**src/rtl/ifu_fetch_pkg.sv**
```systemverilog
// Shared encodings for the instruction-fetch stage: next-PC select codes,
// FSM state codes and the default reset PC.
package ifu_fetch_pkg;

  localparam logic [31:0] IFU_RESET_PC = 32'h0000_3000;

  // Select codes driven by the downstream next-PC selector; anything other
  // than IFU_SEL_NORM arrives here as a redirect.
  typedef enum logic [1:0] {
    IFU_SEL_NORM = 2'd0,
    IFU_SEL_BR   = 2'd1,
    IFU_SEL_JMP  = 2'd2,
    IFU_SEL_EXC  = 2'd3
  } ifu_sel_e;

  typedef enum logic [1:0] {
    IFU_ST_FETCH = 2'd0,
    IFU_ST_WAIT  = 2'd1,
    IFU_ST_HOLD  = 2'd2,
    IFU_ST_DROP  = 2'd3
  } ifu_state_e;

  function automatic logic [31:0] ifu_pc_plus4(input logic [31:0] pc);
    return pc + 32'd4;
  endfunction

endpackage

```
**src/rtl/ifu_fetch_if.sv**
```systemverilog
// Fetch-stage bundle: redirect input, instruction-memory handshake and the
// decode-side valid/ready output.
interface ifu_fetch_if;
  logic        redirect;
  logic [31:0] redirect_pc;
  logic        imem_req;
  logic [31:0] imem_addr;
  logic        imem_gnt;
  logic        imem_rvalid;
  logic [31:0] imem_rdata;
  logic        out_valid;
  logic        out_ready;
  logic [31:0] out_pc;
  logic [31:0] out_inst;
  logic        out_adel;

  modport master (
    input  redirect, redirect_pc, imem_gnt, imem_rvalid, imem_rdata, out_ready,
    output imem_req, imem_addr, out_valid, out_pc, out_inst, out_adel
  );

  modport slave (
    output redirect, redirect_pc, imem_gnt, imem_rvalid, imem_rdata, out_ready,
    input  imem_req, imem_addr, out_valid, out_pc, out_inst, out_adel
  );
endinterface

```
**src/rtl/ifu_fetch.sv**
```systemverilog
// Instruction-fetch stage: owns the PC, issues one memory request at a time
// and presents {pc, instruction} to decode until accepted or redirected.
module ifu_fetch
  import ifu_fetch_pkg::*;
#(
  parameter logic [31:0] RESET_PC = IFU_RESET_PC
) (
  input logic   clk,
  input logic   reset,
  ifu_fetch_if.master bus
);

  ifu_state_e  state_q, state_d;
  logic [31:0] pc_q, pc_d;
  logic [31:0] inst_q, inst_d;
  logic        adel_q, adel_d;
  logic        aligned;
  logic        req;

  assign aligned = (pc_q[1:0] == 2'b00);
  assign req     = (state_q == IFU_ST_FETCH) && aligned && !reset;

  always_comb begin
    // NOTE: every variable gets a default first so no path can infer a latch.
    state_d = state_q;
    pc_d    = pc_q;
    inst_d  = inst_q;
    adel_d  = adel_q;

    if (bus.redirect) begin
      // A redirect never touches the presented word; out_valid drops because
      // the next state is never HOLD. DROP absorbs a response still in flight.
      pc_d = bus.redirect_pc;
      unique case (state_q)
        IFU_ST_FETCH: state_d = (req && bus.imem_gnt) ? IFU_ST_DROP : IFU_ST_FETCH;
        IFU_ST_WAIT:  state_d = bus.imem_rvalid ? IFU_ST_FETCH : IFU_ST_DROP;
        IFU_ST_HOLD:  state_d = IFU_ST_FETCH;
        IFU_ST_DROP:  state_d = bus.imem_rvalid ? IFU_ST_FETCH : IFU_ST_DROP;
        default:      state_d = IFU_ST_FETCH;
      endcase
    end else begin
      unique case (state_q)
        IFU_ST_FETCH: begin
          if (!aligned) begin
            inst_d  = '0;
            adel_d  = 1'b1;
            state_d = IFU_ST_HOLD;
          end else if (bus.imem_gnt) begin
            state_d = IFU_ST_WAIT;
          end
        end
        IFU_ST_WAIT: begin
          if (bus.imem_rvalid) begin
            inst_d  = bus.imem_rdata;
            adel_d  = 1'b0;
            state_d = IFU_ST_HOLD;
          end
        end
        IFU_ST_HOLD: begin
          if (bus.out_ready) begin
            pc_d    = ifu_pc_plus4(pc_q);
            state_d = IFU_ST_FETCH;
          end
        end
        IFU_ST_DROP: begin
          if (bus.imem_rvalid) state_d = IFU_ST_FETCH;
        end
        default: state_d = IFU_ST_FETCH;
      endcase
    end
  end

  // NOTE: sequential state uses non-blocking assignments only, so every flop
  // samples the pre-edge values regardless of statement order.
  always_ff @(posedge clk) begin
    if (reset) begin
      state_q <= IFU_ST_FETCH;
      pc_q    <= RESET_PC;
      inst_q  <= '0;
      adel_q  <= 1'b0;
    end else begin
      state_q <= state_d;
      pc_q    <= pc_d;
      inst_q  <= inst_d;
      adel_q  <= adel_d;
    end
  end

  assign bus.imem_req  = req;
  assign bus.imem_addr = pc_q;
  assign bus.out_valid = (state_q == IFU_ST_HOLD);
  assign bus.out_pc    = pc_q;
  assign bus.out_inst  = inst_q;
  assign bus.out_adel  = adel_q;

endmodule

```
**src/flat_wrapper.sv**
```systemverilog
// flat-port wrapper written by rule: the top's interface ports become plain ports
module ifu_fetch_flat import ifu_fetch_pkg::*;
#(
  parameter logic [31:0] RESET_PC = IFU_RESET_PC
)
  (clk, reset, bus_redirect, bus_redirect_pc, bus_imem_gnt, bus_imem_rvalid, bus_imem_rdata, bus_out_ready, bus_imem_req, bus_imem_addr, bus_out_valid, bus_out_pc, bus_out_inst, bus_out_adel);
  ifu_fetch_if bus_i ();
  input logic clk;
  input logic reset;
  input wire logic [$bits(bus_i.redirect)-1:0] bus_redirect;
  input wire logic [$bits(bus_i.redirect_pc)-1:0] bus_redirect_pc;
  input wire logic [$bits(bus_i.imem_gnt)-1:0] bus_imem_gnt;
  input wire logic [$bits(bus_i.imem_rvalid)-1:0] bus_imem_rvalid;
  input wire logic [$bits(bus_i.imem_rdata)-1:0] bus_imem_rdata;
  input wire logic [$bits(bus_i.out_ready)-1:0] bus_out_ready;
  output wire logic [$bits(bus_i.imem_req)-1:0] bus_imem_req;
  output wire logic [$bits(bus_i.imem_addr)-1:0] bus_imem_addr;
  output wire logic [$bits(bus_i.out_valid)-1:0] bus_out_valid;
  output wire logic [$bits(bus_i.out_pc)-1:0] bus_out_pc;
  output wire logic [$bits(bus_i.out_inst)-1:0] bus_out_inst;
  output wire logic [$bits(bus_i.out_adel)-1:0] bus_out_adel;
  assign bus_i.redirect = bus_redirect;
  assign bus_i.redirect_pc = bus_redirect_pc;
  assign bus_i.imem_gnt = bus_imem_gnt;
  assign bus_i.imem_rvalid = bus_imem_rvalid;
  assign bus_i.imem_rdata = bus_imem_rdata;
  assign bus_i.out_ready = bus_out_ready;
  assign bus_imem_req = bus_i.imem_req;
  assign bus_imem_addr = bus_i.imem_addr;
  assign bus_out_valid = bus_i.out_valid;
  assign bus_out_pc = bus_i.out_pc;
  assign bus_out_inst = bus_i.out_inst;
  assign bus_out_adel = bus_i.out_adel;
  ifu_fetch #(.RESET_PC(RESET_PC)) u_core (.clk(clk), .reset(reset), .bus(bus_i));
endmodule
```
**config.mk**
```make
export PLATFORM = asap7
export DESIGN_NAME = ifu_fetch_flat
export DESIGN_NICKNAME = d
export VERILOG_FILES = /design/src/rtl/ifu_fetch_pkg.sv /design/src/rtl/ifu_fetch_if.sv /design/src/rtl/ifu_fetch.sv /design/src/flat_wrapper.sv
export SDC_FILE = /design/constraint.sdc
export NUM_CORES = 1
export LEC_CHECK = 0
export ABC_AREA = 1
export BUFFER_PORTS_ARGS = -buffer_cell BUFx2_ASAP7_75t_R
export CORE_UTILIZATION = 56
export CORNER = TC
export CTS_CLUSTER_SIZE = 40
export DETAILED_ROUTE_END_ITERATION = 10
export GPL_TIMING_DRIVEN = 1
export PLACE_DENSITY = 0.87
export SYNTH_ARGS = -nofsm -noshare
export SYNTH_HDL_FRONTEND = slang
export SYNTH_SLANG_ARGS = --single-unit
```
**constraint.sdc**
```tcl
# times in ps, capacitances in fF
create_clock -name clk -period 504 [get_ports clk]
set_clock_uncertainty 15 [all_clocks]
set_input_delay 75.6 -clock clk [delete_from_list [all_inputs] [get_ports clk]]
set_output_delay 75.6 -clock clk [all_outputs]
set_load 2 [all_outputs]
```
==> results of run 1 <==
-- cells by family after synthesis --
group | count (synthesis)
AO/OA/AOI/OAI | 128
XOR/XNOR | 4
buffers and inverters | 136
flip-flops | 67
AND/OR/NAND/NOR | 181
-- synthesized netlist by cell type, drive strengths merged --
library cell	number
NOR2	87
INV	81
DFFHQN	67
BUF	55
NAND2	54
AOI22	47
AOI21	29
AND2	17
OA21	16
AO21	14
OAI21	11
NAND3	8
AND3	7
AO22	4
XOR2	4
AOI221	3
OR3	3
AND4	2
AOI211	2
OR2	2
AO31	1
NOR3	1
OA211	1
-- critical path: cells and delay by family (launching register included) --
family | cells | cell delay (ps)
AOI/OAI and AO/OA | 2 | 53
and+or+nand+nor | 4 | 75
buffers and inverters | 3 | 100
DFF | 1 | 76
-- power by group through the flow --
stage                     combinational, uW  sequential, uW  clock, uW
final                                  84.4             173       92.2
after detailed placement               84.7             180          0
after global routing                   88.7             173       98.4
after CTS                              85.0             173       93.3
after global placement                 83.8             179          0
after floorplan                        63.6             178          0
-- per-stage QoR --
| stage | hold WS (ps) | power, uW | instances | setup WS [ps] | cell area [sq um] |
|---|---|---|---|---|---|
| CTS | 8.162 | 350.9 | 724 | 162.2 | 72.99 |
| global route | 4.619 | 360.3 | 724 | 146.2 | 72.99 |
| floorplan | 41.90 | 242.0 | 516 | 225.2 | 61.24 |
| finish | 11.24 | 349.2 | 724 | 162.0 | 72.99 |
| detailed placement | 45.19 | 264.2 | 708 | 145.9 | 71.65 |
| global placement | 45.19 | 263.1 | 708 | 150.0 | 71.65 |
-- final cells by class --
cell class	count	area [sq um]
well taps	76	2.216
fillers	569	33.94
repair buffers	171	12.51
multi-input cells	313	33.67
clock inverters	1	0.07290
inverters	81	3.718
clock buffers	15	1.268
flip-flops and latches	67	19.54
-- worst max path at each step --
stage | endpoint | slack, ps
3_5_place_dp | u_core.bus.out_inst[21] | 146
2_1_floorplan | u_core.bus.out_inst[20] | 225
3_3_place_gp | u_core.bus.out_inst[5] | 150
4_1_cts | u_core.bus.imem_addr[11] | 162
5_1_grt | u_core.bus.imem_addr[11] | 146
6_report | u_core.bus.imem_addr[11] | 162
-- metal layers --
| layer | vias to the layer above | part of all wire | global-route usage |
|---|---|---|---|
| M7 | - | 0 | 0 |
| M5 | 0 | 0.045 | 0.03276 |
| M1 | 1881 | - | - |
| M2 | 2444 | 0.34 | 0.2398 |
| M6 | 0 | 0 | 0 |
| M4 | 70 | 0.15 | 0.04948 |
| M3 | 327 | 0.46 | 0.2115 |
-- flip-flops by register name (all words and copies together) (netlist names) --
register,cells
u_core.bus.imem_addr,32
u_core.bus.out_adel,1
u_core.bus.out_inst,32
u_core.state_q,2
==> results.ini, run 1 <==
[worst_setup_path]
cp_slowest_cell=DFFHQNx1
cp_slowest_stage_delay_ps=76
cp.required_ps=537
worst_r2r_endpoint=u_core.bus.imem_addr[11]
startpoint_type=register
cp-end-kind=register
r2r_cells=9
cp_max_fo=19
critPathLaunch=u_core.state_q[0]
r2r_slack_ps=162
worstPathArrival_ps=375
r2r_start=u_core.state_q[0]
crit_path_cell_trace=INVx4, NOR2x2, NAND2x2, NAND2x1, INVx1, BUFx3, AO21x1, NOR2x1, AOI211x1
crit_type=register to register

[clock_tree]
htree_levels=3
cts_resized=0
path_clk_slew_ps=32
clock_sink_count=67
cts_made_buffers=9
postCtsHoldBufs=0
cts_tree=built
clk_latency_ps=64
root_buffer=BUFx2
cts_setup_buffers=0
clk_path_buf_depth=2

[routing]
drt-initial-drc-count=67
vias=4722
wire_per_inst_microns=1.873
ant_nets=0
via_per_inst=6.522
routed_wl_microns=1356
drt-m2-wl_microns=466
drc=0
firstDrtPassIters=2
dr_wl_m4_microns=203
routed-wl-m3_microns=625

[placed_design]
hpwl_microns=1092
numPortBuffers=168
globalplace.congestion=0.5525

[logic_synthesis]
synth.avg_cell_area_sq_um=0.1187
synth-simple-area-share=0.2745
synth_top_area_cell=DFFHQNx1
synth_top_area_frac=0.3190
synth_fa_ha_area_frac=0
yosys_warnings=1
syn-instance-count=516
synth-xor-area-share=0.01048
syn-cell-area_sq_um=61.24
ys_ff_latch=67
synth_cell_types=30
syn-num-nets=586
yosysSeqAreaShare=0.3190
synth_comb_area_leader=simple AND/OR/NAND/NOR gates
synth_area_leaders=DFFHQNx1 (32%), NOR2x1 (12%), AOI22x1 (11%), NAND2x1 (7.4%), AOI21x1 (5.5%)
synth-compound-area-share=0.2648

[sta]
hold_violations=0
setup-violations-final=0
rsz0062_at_grt=no
max_slew_margin=0.3252
slew_viol_final=0
fin_crit_sh=0.6786
min_period_ps=342.0
max_freq_ghz=2.924
fin_setup_tns_ps=0
tightest_slew_ps=215.9

[worst_hold_path]
hold_start=bus_imem_rdata[23]
worstHoldEndpoint=u_core.bus.out_inst[23]
min_path_type=input pin to register
hold_depth=3

[cells_and_area]
layout_common_cells=BUFx2 (181), NOR2x1 (84), INVx1 (76)
synthToLayoutAreaGrowth_pct=19.19
nNetsFinal=713
layout_commonest_cell=BUFx2
num_antenna_cells=0
drive_above_1_share=0.3673
finish.utilization=0.6826

[grt]
grt_pass1_vias=4763
overflow=0
grt_usage=0.1087
grt_max_degree=58
grt_pass1_wl_microns=2175

[run_status]
status=finished clean

[power_and_ir_drop]
p_sw_frac=0.3201
pwr-share-clk=0.264
p_seq_frac=0.494
p_per_area_nw_per_um2=4785
p_comb_frac=0.242
power.net_switching_uw=111.8
p_leak_uw=0.06238
p_int_uw=237.4
ir_drop_mv=2.934

[die]
coreArea_sq_um=106.9
die-width_microns=12.46
pin_count=169
rows=38
initial_utilization=0.5727
die_h_microns=12.46
dieArea_sq_um=155.2

[run]
cap_violations=0

No activity file was read; power rests on OpenSTA's default activity.
==> run 2, diff against run 1 <==
Settings changed: ABC_AREA 1 to 0, CORE_UTILIZATION 56 to 51, PLACE_DENSITY 0.87 to 0.82.
Clock period 504 ps to 317 ps, I/O delays scaled along.
==> results.ini, run 2 <==
[run_status]
status=finished clean

[power_and_ir_drop]
p_per_area_nw_per_um2=7974
p_leak_uw=0.06952
ir_drop_mv=3.738
total_power_uw=577.7

[placed_design]
globalplace.congestion=0.5514
dpl_cell_area_sq_um=68.06
hpwl_microns=1080
pre_cts_ws_ps=14.92
numPortBuffers=168

[grt]
grt_usage=0.1130
grt_pass1_wl_microns=2260
grt_max_degree=36
grt_pass1_vias=4953
overflow=0

[routing]
firstDrtPassIters=4
route.top_layer_used=M5
dr_wl_m4_microns=206
routed_wl_microns=1466
vias=5192
ant_nets=0
drt-m2-wl_microns=480
drc=0
wire_per_inst_microns=1.976
routed-wl-m3_microns=671
drt-initial-drc-count=155
via_per_inst=6.997

[logic_synthesis]
async_flop_share=0
synth_cell_types=32
synth-simple-area-share=0.3002
yosysMostFrequentCell=INVx1
syn-instance-count=489
synth_fa_ha_area_frac=0
ys.flop_type=DFFHQNx1
synth.avg_cell_area_sq_um=0.1150
yosys_warnings=1
yosys-top-cells-count=INVx1 (73), DFFHQNx1 (67), BUFx2 (64)
synth-xor-area-share=0.02359
syn-cell-area_sq_um=56.24
yosysSeqAreaShare=0.3474
synth_comb_area_leader=simple AND/OR/NAND/NOR gates
synth-compound-area-share=0.1833
synth_top_area_frac=0.3474
synth_area_leaders=DFFHQNx1 (35%), BUFx2 (8.3%), AO21x1 (7.6%), AND5x1 (7.1%), AND2x2 (6.5%)
ys_ff_latch=67
synth_top_area_cell=DFFHQNx1
syn-num-nets=559

[clock_tree]
cts_tree=built
cts_resized=0
path_clk_slew_ps=33
cts_made_buffers=9
clk_path_buf_depth=2
root_buffer=BUFx2
clock_sink_count=67
clk_latency_ps=63
htree_levels=3

[cells_and_area]
num_antenna_cells=0
drive_above_1_share=0.4835
layout_common_cells=BUFx2 (213), INVx1 (72), DFFHQNx1 (67)
synthToLayoutAreaGrowth_pct=28.83
layout_commonest_cell=BUFx2
nNetsFinal=731
final_design_area_no_fill_sq_um=72.45

[run]
cap_violations=0

[worst_setup_path]
startpoint_type=register
cp-end-kind=register
cp_max_fo=7
crit_type=register to register
worstPathArrival_ps=357
cp.required_ps=362

[sta]
hold_slack_ps=6.820
slew_viol_final=0
max_freq_ghz=3.201
hold_violations=0
min_period_ps=312.4
max_slew_margin=0.6631
fin_crit_sh=0.9854
setup-violations-final=0
rsz0062_at_grt=no
fin_ws_ps=4.619
tightest_slew_ps=107.8
fin_setup_tns_ps=0

[die]
initial_utilization=0.5259
pin_count=169
die-width_microns=12.50
coreArea_sq_um=106.9
rows=38
dieArea_sq_um=156.3
die_h_microns=12.50

[worst_hold_path]
min_path_type=input pin to register

run 2: path summary, 6_finish.rpt:
path,start,end,slack (ps),cells after the start
worst max-delay path,u_core.bus.imem_addr[6],u_core.bus.imem_addr[23],5,5
worst min register to register,u_core.bus.imem_addr[23],u_core.bus.imem_addr[23],58,2
worst min-delay path,bus_redirect_pc[30],u_core.bus.imem_addr[30],7,3
worst max register to register,u_core.bus.imem_addr[6],u_core.bus.imem_addr[23],5,5
run 2: cell families after synthesis:
| group | after synthesis |
|---|---|
| AND/OR/NAND/NOR | 175 |
| buffers and inverters | 141 |
| AO/OA/AOI/OAI | 98 |
| flip-flops | 67 |
| XOR/XNOR | 8 |
run 2: repair_timing:
item,4_1_cts,5_1_grt
hold buffers,23,12
endpoints found under the hold margin,19,12
setup buffers,0,1
setup endpoints to repair,0,1
run 2: area by class of cell:
class	instances	area [sq um]
clock buffers	14	1.604
clock inverters	2	0.1458
fillers	560	34.48
inverters	74	3.266
multi-input cells	281	28.52
flip-flops and latches	67	19.54
well taps	76	2.216
repair buffers	228	17.16
run 2: critical path, stage by stage (launching register included):
cell and delay, ps:
DFFHQNx1 69, OR5x1 61, OR3x2 50, OR4x2 58, OA21x2 30, AO22x2 25
run 2: where the power goes:
part           total, uW  switching, uW  internal [uW]
Combinational        128           66.2           62.2
Sequential           269           9.52            260
Clock                180           90.1           89.7
run 2: per-layer routing:
metal  GRT usage  vias up
M7             0        -
M5       0.05441        0
M1             -     2010
M2        0.2403     2609
M6             0        0
M3        0.2177      458
M4       0.04319      115
run 2: stage by stage:
step | util | instances
3_3_place_gp | 0.6365 | 690
4_1_cts | 0.6685 | 729
2_1_floorplan | - | 489
5_1_grt | 0.6775 | 742
6_report | 0.6775 | 742
3_5_place_dp | 0.6365 | 690
